[config.mk]
export PLATFORM = ihp-sg13g2
export DESIGN_NAME = uart_fifo_core
export DESIGN_NICKNAME = d
export VERILOG_FILES = /design/src/rtl/uart_fifo_core.sv
export SDC_FILE = /design/constraint.sdc
export NUM_CORES = 1
export LEC_CHECK = 0
export ABC_AREA = 1
export ABC_CLOCK_PERIOD_IN_PS = 2850
export BUFFER_PORTS_ARGS = -buffer_cell sg13g2_buf_2
export CORE_MARGIN = 20
export CORE_UTILIZATION = 25
export DETAILED_ROUTE_END_ITERATION = 8
export SYNTH_ARGS = -nofsm -noshare
export SYNTH_HDL_FRONTEND = slang
export SYNTH_SLANG_ARGS = --single-unit
[constraint.sdc]
create_clock -name clk -period 2.85 [get_ports clk]
set_clock_uncertainty 0.05 [all_clocks]
set_input_delay 0.57 -clock clk [delete_from_list [all_inputs] [get_ports clk]]
set_output_delay 0.57 -clock clk [all_outputs]
set_load 0.01 [all_outputs]
[src/rtl/uart_fifo_core.sv]
// UART core: TX/RX FIFOs, per-direction baud prescalers, optional parity, error flags
// and a maskable level interrupt behind a cs/wen/addr register bus.
module uart_fifo_core #(
    parameter int unsigned DATA_W     = 8,
    parameter int unsigned FIFO_DEPTH = 16,
    parameter int unsigned DIV_W      = 16
) (
    input  logic        clk,
    input  logic        reset_n,
    output logic        TX,
    input  logic        RX,
    input  logic        cs,
    input  logic        wen,
    input  logic [31:0] addr,
    input  logic [31:0] wdata,
    output logic [31:0] rdata,
    output logic        intr
);
    localparam int unsigned AW = $clog2(FIFO_DEPTH);
    localparam int unsigned CW = AW + 1;

    typedef enum logic [2:0] {StIdle, StStart, StData, StParity, StStop} state_e;

    function automatic logic [3:0] word_len(input logic [2:0] wlen);
        logic [4:0] n;
        n = {2'b00, wlen} + 5'd5;
        if (n > 5'(DATA_W)) n = 5'(DATA_W);
        return n[3:0];
    endfunction

    function automatic logic [DATA_W-1:0] word_mask(input logic [3:0] nb);
        logic [DATA_W-1:0] m;
        for (int i = 0; i < DATA_W; i++) m[i] = (4'(i) < nb);
        return m;
    endfunction

    logic [11:0]      ctrl_q;
    logic [DIV_W-1:0] div_q;
    logic             rx_ovf_q, frame_err_q, par_err_q;
    logic             en, rd_req, wr_req, w1c;
    logic [2:0]       sel;
    logic [4:0]       stat;
    logic             unused_bits;

    assign en          = ctrl_q[0];
    assign sel         = addr[4:2];
    assign rd_req      = cs & ~wen;
    assign wr_req      = cs & wen;
    assign w1c         = wr_req && (sel == 3'd1);
    assign unused_bits = ^{addr[31:5], addr[1:0], wdata};

    // ---------------- FIFOs ----------------
    logic [DATA_W-1:0] tx_mem [FIFO_DEPTH];
    logic [DATA_W-1:0] rx_mem [FIFO_DEPTH];
    logic [AW-1:0]     tx_wp_q, tx_rp_q, rx_wp_q, rx_rp_q;
    logic [CW-1:0]     tx_cnt_q, rx_cnt_q;
    logic              tx_push, tx_pop, tx_full, tx_nempty;
    logic              rx_push, rx_pop, rx_full, rx_nempty, rx_push_req;
    logic [DATA_W-1:0] rx_data_q, rx_data_d;

    assign tx_full   = (tx_cnt_q == CW'(FIFO_DEPTH));
    assign tx_nempty = (tx_cnt_q != '0);
    assign rx_full   = (rx_cnt_q == CW'(FIFO_DEPTH));
    assign rx_nempty = (rx_cnt_q != '0);
    // A pop in the same cycle frees the slot, so a full FIFO still accepts the push.
    assign tx_push   = wr_req && (sel == 3'd2) && (!tx_full || tx_pop);
    assign rx_pop    = rd_req && (sel == 3'd3) && rx_nempty;
    assign rx_push   = rx_push_req && (!rx_full || rx_pop);

    always_ff @(posedge clk) begin
        if (tx_push) tx_mem[tx_wp_q] <= wdata[DATA_W-1:0];
        if (rx_push) rx_mem[rx_wp_q] <= rx_data_q;
    end

    always_ff @(posedge clk or negedge reset_n) begin
        if (!reset_n) begin
            tx_wp_q  <= '0;
            tx_rp_q  <= '0;
            tx_cnt_q <= '0;
            rx_wp_q  <= '0;
            rx_rp_q  <= '0;
            rx_cnt_q <= '0;
        end else begin
            if (tx_push) tx_wp_q <= tx_wp_q + 1'b1;
            if (tx_pop)  tx_rp_q <= tx_rp_q + 1'b1;
            if (rx_push) rx_wp_q <= rx_wp_q + 1'b1;
            if (rx_pop)  rx_rp_q <= rx_rp_q + 1'b1;
            tx_cnt_q <= tx_cnt_q + CW'(tx_push) - CW'(tx_pop);
            rx_cnt_q <= rx_cnt_q + CW'(rx_push) - CW'(rx_pop);
        end
    end

    // ---------------- TX FSM ----------------
    state_e            tx_st_q, tx_st_d;
    logic [3:0]        tx_tk_q, tx_tk_d, tx_bit_q, tx_bit_d, tx_nb_q, tx_nb_d;
    logic [DATA_W-1:0] tx_sh_q, tx_sh_d, tx_word;
    logic              tx_par_q, tx_par_d, tx_pen_q, tx_pen_d, tx_s2_q, tx_s2_d;
    logic              tx_stop_q, tx_stop_d, tx_tick, tx_load;
    logic [DIV_W-1:0]  tx_div_q, tx_div_d, tx_pre_q, tx_pre_d;

    always_comb begin
        tx_st_d   = tx_st_q;
        tx_tk_d   = tx_tk_q;
        tx_bit_d  = tx_bit_q;
        tx_nb_d   = tx_nb_q;
        tx_sh_d   = tx_sh_q;
        tx_par_d  = tx_par_q;
        tx_pen_d  = tx_pen_q;
        tx_s2_d   = tx_s2_q;
        tx_stop_d = tx_stop_q;
        tx_div_d  = tx_div_q;
        tx_pre_d  = tx_pre_q;
        tx_pop    = 1'b0;
        tx_load   = 1'b0;
        tx_word   = '0;
        tx_tick   = (tx_pre_q == '0);
        if (tx_st_q != StIdle) begin
            tx_pre_d = tx_tick ? tx_div_q : tx_pre_q - 1'b1;
            if (tx_tick) tx_tk_d = tx_tk_q + 1'b1;
        end
        unique case (tx_st_q)
            StIdle: tx_load = en && tx_nempty;
            StStart: begin
                if (tx_tick && tx_tk_q == 4'd15) begin
                    tx_st_d  = StData;
                    tx_bit_d = '0;
                end
            end
            StData: begin
                if (tx_tick && tx_tk_q == 4'd15) begin
                    tx_sh_d  = tx_sh_q >> 1;
                    tx_bit_d = tx_bit_q + 1'b1;
                    if (tx_bit_q == tx_nb_q - 4'd1) begin
                        tx_st_d   = tx_pen_q ? StParity : StStop;
                        tx_stop_d = 1'b0;
                    end
                end
            end
            StParity: begin
                if (tx_tick && tx_tk_q == 4'd15) begin
                    tx_st_d   = StStop;
                    tx_stop_d = 1'b0;
                end
            end
            StStop: begin
                if (tx_tick && tx_tk_q == 4'd15) begin
                    if (tx_s2_q && !tx_stop_q) tx_stop_d = 1'b1;
                    else if (en && tx_nempty)  tx_load = 1'b1;
                    else                       tx_st_d = StIdle;
                end
            end
            default: tx_st_d = StIdle;
        endcase
        // Frame configuration is captured here so register writes only affect later frames.
        if (tx_load) begin
            tx_pop   = 1'b1;
            tx_st_d  = StStart;
            tx_tk_d  = '0;
            tx_pre_d = div_q;
            tx_div_d = div_q;
            tx_nb_d  = word_len(ctrl_q[3:1]);
            tx_pen_d = ctrl_q[5];
            tx_s2_d  = ctrl_q[4];
            tx_word  = tx_mem[tx_rp_q] & word_mask(word_len(ctrl_q[3:1]));
            tx_sh_d  = tx_word;
            tx_par_d = (^tx_word) ^ ctrl_q[6];
        end
        if (!en) begin
            tx_st_d = StIdle;
            tx_pop  = 1'b0;
        end
    end

    always_comb begin
        TX = 1'b1;
        unique case (tx_st_q)
            StStart:  TX = 1'b0;
            StData:   TX = tx_sh_q[0];
            StParity: TX = tx_par_q;
            default:  TX = 1'b1;
        endcase
    end

    // ---------------- RX FSM ----------------
    state_e           rx_st_q, rx_st_d;
    logic [3:0]       rx_tk_q, rx_tk_d, rx_bit_q, rx_bit_d, rx_nb_q, rx_nb_d;
    logic             rx_s1_q, rx_s2_q, rx_s3_q, rx_fall, rx_tick, rx_vote;
    logic             rx_v7_q, rx_v7_d, rx_v8_q, rx_v8_d;
    logic             rx_pen_q, rx_pen_d, rx_podd_q, rx_podd_d;
    logic             fe_set, pe_set, ovf_set;
    logic [DIV_W-1:0] rx_div_q, rx_div_d, rx_pre_q, rx_pre_d;

    assign rx_fall = rx_s3_q & ~rx_s2_q;
    assign rx_vote = (rx_v7_q & rx_v8_q) | (rx_v7_q & rx_s2_q) | (rx_v8_q & rx_s2_q);
    assign ovf_set = rx_push_req && rx_full && !rx_pop;

    always_comb begin
        rx_st_d     = rx_st_q;
        rx_tk_d     = rx_tk_q;
        rx_bit_d    = rx_bit_q;
        rx_nb_d     = rx_nb_q;
        rx_data_d   = rx_data_q;
        rx_v7_d     = rx_v7_q;
        rx_v8_d     = rx_v8_q;
        rx_pen_d    = rx_pen_q;
        rx_podd_d   = rx_podd_q;
        rx_div_d    = rx_div_q;
        rx_pre_d    = rx_pre_q;
        rx_push_req = 1'b0;
        fe_set      = 1'b0;
        pe_set      = 1'b0;
        rx_tick     = (rx_pre_q == '0);
        if (rx_st_q != StIdle) begin
            rx_pre_d = rx_tick ? rx_div_q : rx_pre_q - 1'b1;
            if (rx_tick) begin
                rx_tk_d = rx_tk_q + 1'b1;
                if (rx_tk_q == 4'd7) rx_v7_d = rx_s2_q;
                if (rx_tk_q == 4'd8) rx_v8_d = rx_s2_q;
            end
        end
        unique case (rx_st_q)
            StIdle: begin
                if (rx_fall) begin
                    rx_st_d   = StStart;
                    rx_tk_d   = '0;
                    rx_pre_d  = div_q;
                    rx_div_d  = div_q;
                    rx_data_d = '0;
                    rx_nb_d   = word_len(ctrl_q[3:1]);
                    rx_pen_d  = ctrl_q[5];
                    rx_podd_d = ctrl_q[6];
                end
            end
            StStart: begin
                if (rx_tick && rx_tk_q == 4'd9 && rx_vote) rx_st_d = StIdle;
                else if (rx_tick && rx_tk_q == 4'd15) begin
                    rx_st_d  = StData;
                    rx_bit_d = '0;
                end
            end
            StData: begin
                if (rx_tick && rx_tk_q == 4'd9)
                    rx_data_d = rx_data_q | (DATA_W'(rx_vote) << rx_bit_q);
                if (rx_tick && rx_tk_q == 4'd15) begin
                    rx_bit_d = rx_bit_q + 1'b1;
                    if (rx_bit_q == rx_nb_q - 4'd1) rx_st_d = rx_pen_q ? StParity : StStop;
                end
            end
            StParity: begin
                if (rx_tick && rx_tk_q == 4'd9) pe_set = rx_vote ^ (^rx_data_q) ^ rx_podd_q;
                if (rx_tick && rx_tk_q == 4'd15) rx_st_d = StStop;
            end
            StStop: begin
                // Only the first stop bit is checked; returning mid-bit catches back-to-back frames.
                if (rx_tick && rx_tk_q == 4'd9) begin
                    rx_push_req = 1'b1;
                    fe_set      = ~rx_vote;
                    rx_st_d     = StIdle;
                end
            end
            default: rx_st_d = StIdle;
        endcase
        if (!en) begin
            rx_st_d     = StIdle;
            rx_push_req = 1'b0;
            fe_set      = 1'b0;
            pe_set      = 1'b0;
        end
    end

    // ---------------- state, registers, bus ----------------
    logic [31:0] rd_mux;

    assign stat = {par_err_q, frame_err_q, rx_ovf_q, !tx_nempty && (tx_st_q == StIdle), rx_nempty};
    assign intr = |(stat & ctrl_q[11:7]);

    always_comb begin
        rd_mux = '0;
        case (sel)
            3'd0:    rd_mux = 32'(ctrl_q);
            3'd1:    rd_mux = 32'(stat);
            3'd3:    if (rx_nempty) rd_mux = 32'(rx_mem[rx_rp_q]);
            3'd4:    rd_mux = 32'(div_q);
            3'd5:    rd_mux = {16'(tx_cnt_q), 16'(rx_cnt_q)};
            default: rd_mux = '0;
        endcase
    end

    always_ff @(posedge clk or negedge reset_n) begin
        if (!reset_n) begin
            ctrl_q      <= '0;
            div_q       <= '0;
            rx_ovf_q    <= 1'b0;
            frame_err_q <= 1'b0;
            par_err_q   <= 1'b0;
            rdata       <= '0;
            tx_st_q     <= StIdle;
            tx_tk_q     <= '0;
            tx_bit_q    <= '0;
            tx_nb_q     <= '0;
            tx_sh_q     <= '0;
            tx_par_q    <= 1'b0;
            tx_pen_q    <= 1'b0;
            tx_s2_q     <= 1'b0;
            tx_stop_q   <= 1'b0;
            tx_div_q    <= '0;
            tx_pre_q    <= '0;
            rx_st_q     <= StIdle;
            rx_tk_q     <= '0;
            rx_bit_q    <= '0;
            rx_nb_q     <= '0;
            rx_data_q   <= '0;
            rx_v7_q     <= 1'b0;
            rx_v8_q     <= 1'b0;
            rx_pen_q    <= 1'b0;
            rx_podd_q   <= 1'b0;
            rx_div_q    <= '0;
            rx_pre_q    <= '0;
            rx_s1_q     <= 1'b1;
            rx_s2_q     <= 1'b1;
            rx_s3_q     <= 1'b1;
        end else begin
            if (wr_req && sel == 3'd0) ctrl_q <= wdata[11:0];
            if (wr_req && sel == 3'd4) div_q  <= wdata[DIV_W-1:0];
            // Hardware set takes priority over a simultaneous W1C.
            rx_ovf_q    <= ovf_set | (rx_ovf_q    & ~(w1c & wdata[2]));
            frame_err_q <= fe_set  | (frame_err_q & ~(w1c & wdata[3]));
            par_err_q   <= pe_set  | (par_err_q   & ~(w1c & wdata[4]));
            if (rd_req) rdata <= rd_mux;
            tx_st_q     <= tx_st_d;
            tx_tk_q     <= tx_tk_d;
            tx_bit_q    <= tx_bit_d;
            tx_nb_q     <= tx_nb_d;
            tx_sh_q     <= tx_sh_d;
            tx_par_q    <= tx_par_d;
            tx_pen_q    <= tx_pen_d;
            tx_s2_q     <= tx_s2_d;
            tx_stop_q   <= tx_stop_d;
            tx_div_q    <= tx_div_d;
            tx_pre_q    <= tx_pre_d;
            rx_st_q     <= rx_st_d;
            rx_tk_q     <= rx_tk_d;
            rx_bit_q    <= rx_bit_d;
            rx_nb_q     <= rx_nb_d;
            rx_data_q   <= rx_data_d;
            rx_v7_q     <= rx_v7_d;
            rx_v8_q     <= rx_v8_d;
            rx_pen_q    <= rx_pen_d;
            rx_podd_q   <= rx_podd_d;
            rx_div_q    <= rx_div_d;
            rx_pre_q    <= rx_pre_d;
            rx_s1_q     <= RX;
            rx_s2_q     <= rx_s1_q;
            rx_s3_q     <= rx_s2_q;
        end
    end
endmodule

Word-level counts from Yosys, hierarchy flattened
Memories as Yosys holds them, arrays and structs flattened.
Cells that the tools add are included.

operators by class
  muxes and demuxes = 78
  equality and inequality tests = 47
  $add $sub $neg = 17
  shift-type cells = 1
  $lt $le $gt $ge = 9
  bitwise operators = 29
  reduce and logical (&&, ||, !) cells = 55

operators with widths
  kind                                                count
  2-to-1 mux 16 bit                                   7
  case mux 21 bit (5 select lines)                    1
  2-to-1 mux 3 bit                                    19
  2-to-1 mux 4 bit                                    14
  2-to-1 mux 8 bit                                    6
  adder 4 x 1 -> 4 bit, second input constant         8
  logical NOT 16 bit                                  2
  != test 4 bit, second input constant                8
  subtractor 16 x 1 -> 16 bit, second input constant  2
  case mux 3 bit (5 select lines)                     2
  2-to-1 mux 1 bit                                    23
  != test 2 bit, second input constant                11
  == test 3 x 2 -> 1 bit, second input constant       6
  != test 3 bit, second input constant                6
  logical AND 1 bit                                   17
  == test 4 bit, second input constant                4
  < comparator 3 x 4 -> 1 bit, first input constant   4
  case mux 4 bit (2 select lines)                     2
  case mux 8 bit (2 select lines)                     1
  parity 8 bit                                        2
  nonzero test 2 bit                                  7
  bitwise AND 1 bit                                   12
  == test 3 bit, second input constant                4
  AND reduction 3 bit                                 4
  other kinds (30)                                    64

word-level totals
  memories kept = 2
  RAM bits = 256
  word-level logic and storage cells = 275
  output and inout port bits = 34
  flip-flop bits (word level) = 210
  input bits = 69

memory list
  memory  words  bits a word  rd ports  clocked after memory_dff  write ports  line  text
  rx_mem  16     8            1         0                         1            54    logic [DATA_W-1:0] rx_mem [FIFO_DEPTH];
  tx_mem  16     8            1         0                         1            53    logic [DATA_W-1:0] tx_mem [FIFO_DEPTH];

Logic depth before layout (Yosys ltp)
Gate-level depths: netlist of the first run.

  depth after elaboration = 12
  gate-level depth with buffers = 25
  gate-level depth less buffers = 19

Worst setup path after synthesis of the first run
No wires, ideal clock.

  path kind = reg-to-reg
  start = reg tx_pre_q[0]
  end = mem tx_mem[7][2]
  stages on the path, launching flop included = 26
  setup slack = 0.459 ns
  path buffers = 9
  setup time = 0.126 ns
  arrival time = 2.215 ns
  required time = 2.674 ns
  clock period less this slack = 2.391 ns
  path through = dfrbpq_1 > buf_8 > nor2_2 > nand4_1 > buf_4 > nor3_2 > nand4_1 > buf_4 > nor3_2 > nand3_1 > buf_4 > nor3_2 > buf_8 > nand3_1 > nand2_1 > nand2_2 > buf_4 > nand2_2 > nand2_2 > buf_8 > nor3_2 > nand2_2 > buf_8 > buf_16 > nand2_1 > o21ai_1

on the way
  word-level cells in the longest chain between the ends = 10

RTL lines
  item                                    line  text
  from (decl)                             99    logic [DIV_W-1:0] tx_div_q, tx_div_d, tx_pre_q, tx_pre_d;
  from (signal assigned)                  340   tx_pre_q <= tx_pre_d;
  logical NOT 16 bit                      116   tx_tick = (tx_pre_q == '0);
  logical AND 1 bit                       146   if (tx_tick && tx_tk_q == 4'd15) begin
  2-to-1 mux 1 bit                        146
  case mux 1 bit (2 select lines)         121   unique case (tx_st_q)
  2-to-1 mux 1 bit                        155   if (tx_load) begin
  2-to-1 mux 1 bit                        168   if (!en) begin
  logical OR 1 bit                        66    assign tx_push = wr_req && (sel == 3'd2) && (!tx_full || tx_pop);
  logical AND 1 bit                       66
  2-to-1 mux 1 bit                        71    if (tx_push) tx_mem[tx_wp_q] <= wdata[DATA_W-1:0];
  2-to-1 mux 1 bit (implied by the code)  71
  to (decl)                               53

No other way between the ends.

Worst setup path in the final report of the first run
  start = reg rx_pre_q[0]
  end = mem rx_mem[11][7]

on the way
  word-level cells in the longest chain between the ends = 8

RTL lines
  item                                    line  text
  from (decl)                             191   logic [DIV_W-1:0] rx_div_q, rx_div_d, rx_pre_q, rx_pre_d;
  from (signal assigned)                  351   rx_pre_q <= rx_pre_d;
  logical NOT 16 bit                      212   rx_tick = (rx_pre_q == '0);
  logical AND 1 bit                       255   if (rx_tick && rx_tk_q == 4'd9) begin
  2-to-1 mux 1 bit                        255
  2-to-1 mux 1 bit                        221   unique case (rx_st_q)
  2-to-1 mux 1 bit                        263   if (!en) begin
  logical AND 1 bit                       68    assign rx_push = rx_push_req && (!rx_full || rx_pop);
  2-to-1 mux 1 bit                        72    if (rx_push) rx_mem[rx_wp_q] <= rx_data_q;
  2-to-1 mux 1 bit (implied by the code)  72
  to (decl)                               54

No other way between the ends.

==> key figures, run 1 <==
Synth
  – Ranking of synthesized cells by area: dfrbpq_1 (55%), o21ai_1 (8.7%), nand2_1 (8.6%), nand3_1 (3.4%), a21oi_1 (3.1%)
  – Post-synthesis xor/xnor area fraction: 2.10%
  – Total number of yosys warnings: 1
  – Yosys reg bits: 455
  – Largest family of logic cells by synthesized area: simple AND/OR/NAND/NOR gates
  – Cell types with the highest counts after synthesis: nand2_1 (485), dfrbpq_1 (455), o21ai_1 (391)
  – Mapped Area: 40800 µm²
  – Top_reg_cell synth: dfrbpq_1
  – Compound-cell area share of the yosys netlist: 15.2%
  – Largest area contributor in the netlist: dfrbpq_1
  – Simple-Gate Fraction of Synth Area: between 10% and 20%
  – Syn Inst Count: 2535
  – Mux cell area share after synthesis: 0.757%
  – Sequential fraction of the synthesis area: 54.7%
  – Mean post-synth cell area: approximately 16 µm²
  – Count leader, synth: nand2_1
  – Post-synth top area share: 54.7%
  – Post-synth cell types: 35

Route
  – DR pass1 iterations: 5
  – Vias per cell: 5.98
  – Routed Antenna Nets: 0
  – Via count: 17800
  – Post-Route WL: 81.0 mm
  – Wire per inst: 27.2 µm
  – Drt drc: 0
  – DR iter-0 viols: 859

GRT
  – First-pass GRT wire length: 123 mm
  – GR Overflow Total: 0
  – Largest net degree at the start of global routing: 17
  – Global Route Usage Sum: 5.31%
  – Vias in the first global route: 17800
  – Initial antenna violation count: 0

STA
  – Minimum clock period: 2590 ps
  – Worst slew margin: 82.4%
  – Final period utilization: around nine tenths
  – Worst Tran Pin Value: 442 ps
  – Pins over their fanout limit: 1
  – Slew Limit Fails: 0
  – Final setup violation count: 0
  – Max frequency: approximately 0.39 GHz
  – Unrepaired setup endpoints after global routing: true
  – TNS Setup: 0 ps
  – Hold Violations, Final: 0
  – Hold slack: 145 ps

Worst setup path
  – Cell mode on critical path: nand4_1
  – Setup Crit Path Kind: reg -> reg
  – Cell Chain, Critical Path: nor3_2 -> nand2_2 -> nor2_2 -> nand2_2 -> nor2_1 -> nand4_1 -> nor3_2 -> nand4_1 -> nor3_2 -> nand4_1 -> buf_2 -> inv_8 -> buf_1 -> nand4_1 -> buf_4 -> o21ai_1
  – Reg2reg start: rx_pre_q[0]
  – CP Data Required Time: around 3000 ps
  – R2R Path End: rx_mem[11][7]
  – R2r setup slk: 260 ps
  – Worst path max stage delay: 260 ps
  – Reg2Reg Depth: 16
  – CP Launch Type: register
  – CP bufs+invs: 4
  – Crit-path slowest cell: nand4_1
  – Worst path top cell family by delay: simple AND/OR/NAND/NOR gates
  – Crit path capture type: register
  – WP data arrival: 2730 ps
  – Crit path max fanout: 8

Clock network
  – Clk root buf: buf_16
  – Clock transition at the registers of the reported paths: roughly 20 ps
  – CTS Buf Count: between 70 and 80
  – Sink Count: about 460
  – Htree depth: 4
  – Worst skew pair latency: 330 ps
  – CTS max path bufs: 3
  – TritonCTS clock tree: built

Power
  – Leakage power: between 7000 and 8000 nW
  – Power per cell area: 439 nW/µm²
  – Maximum VDD drop: 22.1 mV

Final layout
  – Area growth from synthesis to layout: 14.3%
  – Ant diodes: 0
  – FF+latch area: 22300 µm²
  – Fin nets: roughly 3000
  – Multi-input gate area: 15100 µm²
  – Filler cells: approximately 11000
  – Share of cells above drive strength 1: 6.54%
  – Post-route cell area: about 47000 µm²

Min path
  – Hold path endpoint: rx_s2_q
  – Hold Path Cell Cnt: 0
  – HP Start: rx_s1_q
  – Worst min path class: reg -> reg

Floorplanning
  – Tapcells: 0
  – Die W: 444 µm
  – Die Y: 444 µm
  – Initial Util: around 25%
  – IO Pins: 103
  – Die footprint: slightly below 200000 µm²
  – Core box area: 162000 µm²
  – FP Rows: roughly 110

Placement
  – Hpwl dp: about 62 mm
  – Area after DPL: 42800 µm²
  – Port bufs: 46
  – Routability congestion estimate: 0.469

Status
  – Status: complete, but fails checks
  – Violated checks: max-fanout violations

Job
  – Max-capacitance violation count: 0
[state kept, by name, indices dropped and copies added, names as in the netlist, 5 cells and up]
| register | cells |
|---|---|
| ctrl_q | 12 |
| div_q | 16 |
| rdata | 21 |
| rx_cnt_q | 5 |
| rx_data_q | 8 |
| rx_div_q | 16 |
| rx_mem | 128 |
| rx_pre_q | 16 |
| tx_cnt_q | 5 |
| tx_div_q | 16 |
| tx_mem | 128 |
| tx_pre_q | 16 |
| tx_sh_q | 8 |
[cell type report]
cell class                      instances  area share (%)
Inverter                              187            2.21
Timing Repair Buffer                  330            5.57
Multi-Input combinational cell       1659            32.3
Sequential cell                       455            47.8
Tie cell                              267            4.16
Clock inverter                          1          0.0117
Clock buffer                           81            7.89
[metal layers]
metal	wire length (µm)	track usage [%]	vias to the layer above
Metal3	37900	9.01	338
Metal5	28	0	-
Metal2	41100	12.5	8084
Metal4	2020	0.0827	5
Metal1	-	-	9383
[stage by stage]
| step | total power, mW | cells | setup WS (ps) | utilization, % |
|---|---|---|---|---|
| final | 20.5 | 2980 | 256 | 28.8 |
| after global routing | 21.4 | 2980 | -1.52 | 28.8 |
| after CTS | 20.5 | 2975 | 215 | 28.8 |
| after detailed placement | 14.4 | 2893 | 241 | 26.5 |
| after global placement | 14.3 | 2893 | 249 | 26.5 |
| after floorplan | 13.2 | 2800 | 459 | - |
[timing repair]
action,in CTS,in global routing
setup endpoints to repair,0,14
setup buffers,0,5
hold buffers,0,0
resized for setup,0,1
[worst max-delay path by stage]
stage,endpoint,depth (start not counted),slack [ps],from
floorplan,tx_mem[7][2],25,460,tx_pre_q[0]
global placement,rx_mem[4][6],16,250,rx_pre_q[0]
detailed placement,rx_mem[4][7],16,240,rx_pre_q[0]
CTS,rx_mem[4][7],16,210,rx_pre_q[0]
global route,rx_mem[14][0],17,-2,rx_pre_q[0]
finish,rx_mem[11][7],16,260,rx_pre_q[0]
[where the power goes]
group | switching (mW) | internal, mW
combinational | 2.40 | 1.38
clock | 2.01 | 4.13
sequential | 0.477 | 10.1
total | 4.89 | 15.6
[cells in the final DEF (no fill, tap or decap), types with 2 or more instances in the layout]
master and instances:
nor2b_1 14, xor2_1 11, o21ai_1 391, nand3b_1 2
a22oi_1 70, buf_1 259, dfrbpq_1 455, nor3_1 38
nand3_1 155, buf_16 81, nand2_2 20, and3_1 5
mux2_1 17, nand2b_1 91, a21o_1 25, a21oi_1 139
buf_2 60, nand2_1 484, nor2_2 8, nor3_2 12
or3_1 6, inv_1 187, tielo 11, and2_1 3
tiehi 256, buf_4 10, nand4_1 15, nor2_1 82
xnor2_1 48, a221oi_1 20
[logic make-up after synthesis]
group | Yosys count
AOI/OAI and AO/OA | 646
muxes | 17
and+or+nand+nor | 937
buffers and inverters | 419
xor gates and xnor gates | 59
DFF | 455
other | 2
Note: power is estimated with default switching activity, not from simulation.
==> run 2: changes to the inputs <==
--- a/config.mk
+++ b/config.mk
@@ -6,7 +6,7 @@
 export NUM_CORES = 1
 export LEC_CHECK = 0
 export ABC_AREA = 1
-export ABC_CLOCK_PERIOD_IN_PS = 2850
+export ABC_CLOCK_PERIOD_IN_PS = 3200
 export BUFFER_PORTS_ARGS = -buffer_cell sg13g2_buf_2
 export CORE_MARGIN = 20
 export CORE_UTILIZATION = 25
==> constraint.sdc (replaced) <==
create_clock -name clk -period 3.2 [get_ports clk]
set_clock_uncertainty 0.05 [all_clocks]
set_input_delay 0.64 -clock clk [delete_from_list [all_inputs] [get_ports clk]]
set_output_delay 0.64 -clock clk [all_outputs]
set_load 0.01 [all_outputs]
==> run 2 against run 1 <==
  * The run still ends with max-fanout violations unresolved
  * First-iteration DRC count is 8.1% higher
  * Hold slack better by 12 ps
  * Global-route usage is essentially flat
  * Register-to-register slack better by 90 ps
  * Final cell count fell by 0.97%
  * Critical path type unchanged
  * Largest cell class unchanged
  * Largest power group unchanged
==> key figures, run 2 (synthesis gave the netlist of run 1 again) <==
Status
  – Status: complete, but fails checks
  – Violated checks: max-fanout violations

Clock network
  – Htree depth: 4 (unchanged)
  – CTS max path bufs: 3 (unchanged)
  – CTS Buf Count: 74 (unchanged)
  – Post-CTS setup buffer count: 0 (unchanged)
  – Post-CTS Hold Fix Bufs: 0 (unchanged)
  – Worst skew pair latency: 330 ps (about the same)
  – TritonCTS clock tree: built
  – Post-cts gate resize count: 0 (unchanged)
  – Clock transition at the registers of the reported paths: 30 ps (about the same)
  – Clk root buf: buf_16
  – Sink Count: 455 (unchanged)

Worst setup path
  – Cell Chain, Critical Path: nor2_2 -> nand4_1 -> nor3_2 -> nand4_1 -> nor3_2 -> nand3_1 -> nor3_2 -> nand3_1 -> nand2_1 -> nand2_2 -> nand2_2 -> nand2_2 -> nor3_2 -> nand2_1 -> buf_1 -> o21ai_1
  – Crit path capture type: register
  – Crit-path slowest cell: nand4_1
  – Cell mode on critical path: nor3_2
  – WP data arrival: 2990 ps (+260 ps)
  – Reg2Reg Depth: 16 (unchanged)
  – Crit path max fanout: 8 (unchanged)
  – CP Launch Type: register
  – Reg2reg start: tx_pre_q[0]
  – CP Data Required Time: 3330 ps (+340 ps)
  – CP startpoint: tx_pre_q[0]
  – Setup Crit Path Kind: reg -> reg
  – Worst path max stage delay: 260 ps (about the same)

Floorplanning
  – IO Pins: 103 (unchanged)
  – Die Y: 444 µm (unchanged)
  – Initial Util: 25.2% (unchanged)
  – Tapcells: 0 (unchanged)
  – Die W: 444 µm (unchanged)
  – Core box area: 162000 µm² (unchanged)
  – FP Rows: 106 (unchanged)
  – Die footprint: 197000 µm² (unchanged)

Final layout
  – Commonest non-fill, non-tap cells in the layout: nand2_1 (485), dfrbpq_1 (455), o21ai_1 (391), tiehi (256), buf_1 (247)
  – Fin nets: 3014 (-0.95%)
  – Top flop regs: rx_mem (128), tx_mem (128), rdata (21)
  – Commonest non-fill, non-tap cell in the layout: nand2_1
  – Ant diodes: 0 (unchanged)
  – Share of cells above drive strength 1: 6.00% (-0.55 points)
  – Area growth from synthesis to layout: 13.5%

Placement
  – Hpwl dp: 61.6 mm (-0.48%)
  – Routability congestion estimate: 0.465 (-0.70%)
  – Pre-CTS setup slack: 351 ps (+110 ps)
  – Port bufs: 46 (unchanged)

Route
  – WL Metal3: 37.5 mm (-0.91%)
  – Routed Antenna Nets: 0 (unchanged)
  – Post-Route WL: 80.4 mm (-0.74%)
  – Metal2 Wirelength: 40.9 mm (-0.53%)
  – Drt drc: 0 (unchanged)
  – DR iter-0 viols: 929 (+8.1%)
  – DR WL Metal4: 2.01 mm (-0.25%)
  – DR pass1 iterations: 5 (unchanged)
  – Via count: 17600 (-0.95%)
  – Top layer in use: Metal4
  – Wire per inst: 27.3 µm (+0.24%)
  – Vias per cell: 5.98 (about the same)

GRT
  – First-pass GRT wire length: 123 mm (-0.31%)
  – Vias in the first global route: 17800 (-0.15%)
  – Largest net degree at the start of global routing: 17 (unchanged)
  – GR Overflow Total: 0 (unchanged)
  – Initial antenna violation count: 0 (unchanged)
  – Global Route Usage Sum: 5.27% (-0.043 points)

STA
  – Minimum clock period: 2860 ps (+262 ps)
  – Max frequency: 0.350 GHz (-9.2%)
  – Pins over their fanout limit: 1 (unchanged)
  – Worst Tran Pin Value: 482 ps (+39.2 ps)
  – Final setup violation count: 0 (unchanged)
  – Slew Limit Fails: 0 (unchanged)
  – Unrepaired setup endpoints after global routing: false
  – TNS Setup: 0 ps (unchanged)
  – Min setup slack post-route: 345 ps (+88.2 ps)
  – Worst slew margin: 80.8% (-1.6 points)
  – Final period utilization: 89.2% (-1.8 points)
  – Hold Violations, Final: 0 (unchanged)

Min path
  – HP Start: rx_s1_q
  – Worst min path class: reg -> reg
  – Hold Path Cell Cnt: 0 (unchanged)

Power
  – Maximum VDD drop: 8.35 mV (-62%)
  – Leakage power: 7430 nW (+0.38%)
  – Power per cell area: 393 nW/µm² (-11%)

Job
  – Max-capacitance violation count: 0 (unchanged)
-- run 2: stage by stage --
stage / hold slack, ps / cell area (µm²) / util, % / power, mW / instances
floorplan: 134 / 42700 / - / 11.7 / 2800
global placement: 156 / 42600 / 26.4 / 12.7 / 2869
detailed placement: 156 / 42600 / 26.4 / 12.8 / 2869
CTS: 164 / 46300 / 28.6 / 18.3 / 2951
global route: 170 / 46300 / 28.6 / 19.0 / 2951
finish: 156 / 46300 / 28.6 / 18.2 / 2951
-- run 2: layout make-up --
type | count | area (µm²)
multi-input combinational | 1659 | 15100
fill | 10700 | 115000
clock inverter | 1 | 5.44
sequential | 455 | 22300
tie | 267 | 1940
timing repair buffer | 301 | 2290
inverter | 187 | 1030
clock buffer | 81 | 3670
-- run 2: path summary, 6_finish.rpt --
check	slack (ps)	end
setup / recovery	340	tx_mem[11][1]
hold / removal	160	rx_s2_q
setup reg to reg	340	tx_mem[11][1]
hold reg to reg	160	rx_s2_q
max in group asynchronous	1790	tx_rp_q[0]
min in group asynchronous	650	rx_pre_q[13]
-- run 2: critical path: cells and delay by family, from the launching register on --
| kind | cells | cell delay (ps) |
|---|---|---|
| AO/OA/AOI/OAI | 1 | 130 |
| flip-flops | 1 | 200 |
| buffers and inverters | 1 | 200 |
| AND/OR/NAND/NOR | 14 | 2130 |
-- run 2: where the power goes --
part / total (mW) / switching, mW / internal [mW]
logic: 3.34 / 2.13 / 1.21
clock network: 5.46 / 1.78 / 3.67
registers: 9.40 / 0.428 / 8.97
-- run 2: routing by layer --
metal / up-vias / global-route usage [%]
Metal5: - / 0
Metal4: 0 / 0.0318
Metal3: 299 / 9.03
Metal2: 8038 / 12.3
Metal1: 9304 / -
==> run 3: changes to the inputs <==
--- a/config.mk
+++ b/config.mk
@@ -6,11 +6,12 @@
 export NUM_CORES = 1
 export LEC_CHECK = 0
 export ABC_AREA = 1
-export ABC_CLOCK_PERIOD_IN_PS = 3200
+export ABC_CLOCK_PERIOD_IN_PS = 3700
 export BUFFER_PORTS_ARGS = -buffer_cell sg13g2_buf_2
 export CORE_MARGIN = 20
 export CORE_UTILIZATION = 25
 export DETAILED_ROUTE_END_ITERATION = 8
+export REMOVE_ABC_BUFFERS = 1
 export SYNTH_ARGS = -nofsm -noshare
 export SYNTH_HDL_FRONTEND = slang
 export SYNTH_SLANG_ARGS = --single-unit
==> constraint.sdc (replaced) <==
create_clock -name clk -period 3.7 [get_ports clk]
set_clock_uncertainty 0.05 [all_clocks]
set_input_delay 0.185 -clock clk [delete_from_list [all_inputs] [get_ports clk]]
set_output_delay 0.185 -clock clk [all_outputs]
set_load 0.01 [all_outputs]
==> run 3 against run 2 <==
  * The run still ends with max-fanout violations unresolved
  * Critical path type unchanged
  * Final cell count is 0.17% lower
  * Total power is 14% lower
  * Clock power down 14%
==> key figures, run 3 (synthesis gave the netlist of run 1 again) <==
Worst setup path
  – Crit path capture type: register
  – WP data arrival: 3270 ps (+280 ps)
  – CP Launch Type: register
  – Crit path max fanout: 8 (unchanged)
  – Setup Crit Path Kind: reg -> reg
  – Crit-path slowest cell: nand3_1
  – Worst path max stage delay: 340 ps (+80 ps)
  – Cell Chain, Critical Path: nor3_2 -> nand2_2 -> nor2_2 -> nand2_2 -> nor2_1 -> nand4_1 -> nor3_2 -> nand4_1 -> nor3_2 -> nand4_1 -> buf_1 -> inv_8 -> buf_1 -> nand3_1 -> buf_2 -> o21ai_1
  – CP Data Required Time: 3850 ps (+520 ps)

Placement
  – Routability congestion estimate: 0.463 (-0.54%)
  – Port bufs: 46 (unchanged)
  – Hpwl dp: 59.9 mm (-2.7%)

Power
  – Leakage power: 7430 nW (about the same)
  – Pwr Total: 15.7 mW (-14%)
  – Maximum VDD drop: 6.58 mV (-21%)
  – Power per cell area: 340 nW/µm² (-14%)

Route
  – Post-Route WL: 78.6 mm (-2.2%)
  – Drt drc: 0 (unchanged)
  – Routed Antenna Nets: 0 (unchanged)
  – WL Metal3: 35.4 mm (-5.5%)
  – Via count: 17600 (-0.31%)
  – Metal2 Wirelength: 41.2 mm (+0.75%)
  – Vias per cell: 5.97 (-0.14%)
  – DR pass1 iterations: 5 (unchanged)
  – Wire per inst: 26.7 µm (-2.1%)
  – DR iter-0 viols: 913 (-1.7%)
  – DR WL Metal4: 1.98 mm (-1.7%)

Min path
  – Worst min path class: in -> reg

Status
  – Status: complete, but fails checks
  – Violated checks: max-fanout violations

Clock network
  – Post-CTS Hold Fix Bufs: 6 (+6)
  – Post-CTS setup buffer count: 0 (unchanged)
  – Htree depth: 4 (unchanged)
  – Post-cts gate resize count: 0 (unchanged)
  – TritonCTS clock tree: built
  – Clk root buf: buf_16
  – Sink Count: 455 (unchanged)
  – CTS max path bufs: 3 (unchanged)
  – Worst skew pair latency: 330 ps (about the same)
  – CTS Buf Count: 74 (unchanged)
  – Clock transition at the registers of the reported paths: 20 ps (about the same)

Floorplanning
  – Die W: 444 µm (unchanged)
  – Initial Util: 25.2% (unchanged)
  – FP Rows: 106 (unchanged)
  – Core box area: 162000 µm² (unchanged)
  – Die Y: 444 µm (unchanged)
  – IO Pins: 103 (unchanged)
  – Tapcells: 0 (unchanged)
  – Die footprint: 197000 µm² (unchanged)

Final layout
  – Fin nets: 3009 (-0.17%)
  – Ant diodes: 0 (unchanged)
  – Top flop regs: rx_mem (128), tx_mem (128), rdata (21)
  – Commonest non-fill, non-tap cells in the layout: nand2_1 (485), dfrbpq_1 (455), o21ai_1 (391), tiehi (256), buf_1 (241)
  – Utilization after layout: 28.7% (about the same)
  – Filler cells: 10700 (+0.21%)
  – Share of cells above drive strength 1: 5.84% (-0.16 points)
  – Commonest non-fill, non-tap cell in the layout: nand2_1
  – Area growth from synthesis to layout: 13.5% (about the same)
  – FF+latch area: 22300 µm² (unchanged)
  – Multi-input gate area: 15100 µm² (unchanged)

GRT
  – GRT Metal2 Usage: 12.2% (-0.11 points)
  – Metal4 usage in global routing: 0.125% (+0.093 points)
  – Initial antenna violation count: 0 (unchanged)
  – Largest net degree at the start of global routing: 17 (unchanged)
  – Most Crowded Layer GR: Metal2
  – Vias in the first global route: 17600 (-1.2%)
  – GR Overflow Total: 0 (unchanged)
  – GR Layer Usage Metal3: 8.58% (-0.45 points)
  – Global Route Usage Sum: 5.14% (-0.13 points)
  – First-pass GRT wire length: 120 mm (-2.1%)

STA
  – Worst Tran Pin Value: 786 ps (+305 ps)
  – Minimum clock period: 3120 ps (+267 ps)
  – Unrepaired setup endpoints after global routing: false
  – Max frequency: 0.320 GHz (-8.6%)
  – Pins over their fanout limit: 1 (unchanged)
  – Final period utilization: 84.4% (-4.8 points)
  – Slew Limit Fails: 0 (unchanged)
  – Hold Violations, Final: 0 (unchanged)
  – Final setup violation count: 0 (unchanged)
  – Worst slew margin: 68.6% (-12 points)
  – TNS Setup: 0 ps (unchanged)

Job
  – Max-capacitance violation count: 0 (unchanged)
## run 3: changes by cell type in the layout (fill, tap and decap cells not counted), sizes merged
cell | previous run | this run
buf | 382 | 371
dlygate4sd3 | 0 | 6
## run 3: area by class of cell
class,count,share of cell area [%]
inverters,187,2.23
repair buffers,296,4.96
tie cells,267,4.19
clock inverters,1,0.0118
multi-input cells,1659,32.5
flip-flops and latches,455,48.2
clock buffers,81,7.94
## run 3: worst paths after layout
kind	start	endpoint	slack [ps]	cells past startpoint
min	wdata[10]	ctrl_q[10]	70	3
min reg2reg	rx_s1_q	rx_s2_q	140	0
min in group asynchronous	reset_n	rdata[14]	180	2
max reg2reg	rx_pre_q[0]	rx_mem[4][6]	580	16
max	rx_pre_q[0]	rx_mem[4][6]	580	16
max in group asynchronous	reset_n	rdata[0]	2540	5
## run 3: power breakdown
group	switching (mW)	total [mW]	internal (mW)
logic	1.83	2.88	1.04
clock network	1.53	4.72	3.18
registers	0.367	8.13	7.76
## run 3: worst max-delay path: cells and delay by family (launching register included)
family,cells,cell delay (ps)
and+or+nand+nor,11,2000
buffers and inverters,4,630
DFF,1,220
AOI/OAI and AO/OA,1,100
## run 3: routing by layer
| layer | up-vias | part of all wire (%) |
|---|---|---|
| Metal3 | 284 | 45 |
| Metal4 | 0 | 2.5 |
| Metal1 | 9291 | - |
| Metal2 | 8011 | 52 |
| Metal5 | - | 0 |
## run 3: per-stage QoR
stage / hold slack [ps] / setup WS (ps) / instance area, µm² / instances
final: 66.7 / 577 / 46300 / 2946
after global routing: 16.0 / 314 / 46300 / 2946
after CTS: 14.9 / 614 / 46300 / 2946
after detailed placement: 136 / 599 / 42500 / 2858
after global placement: 136 / 678 / 42500 / 2858
after floorplan: 134 / 248 / 40300 / 2568
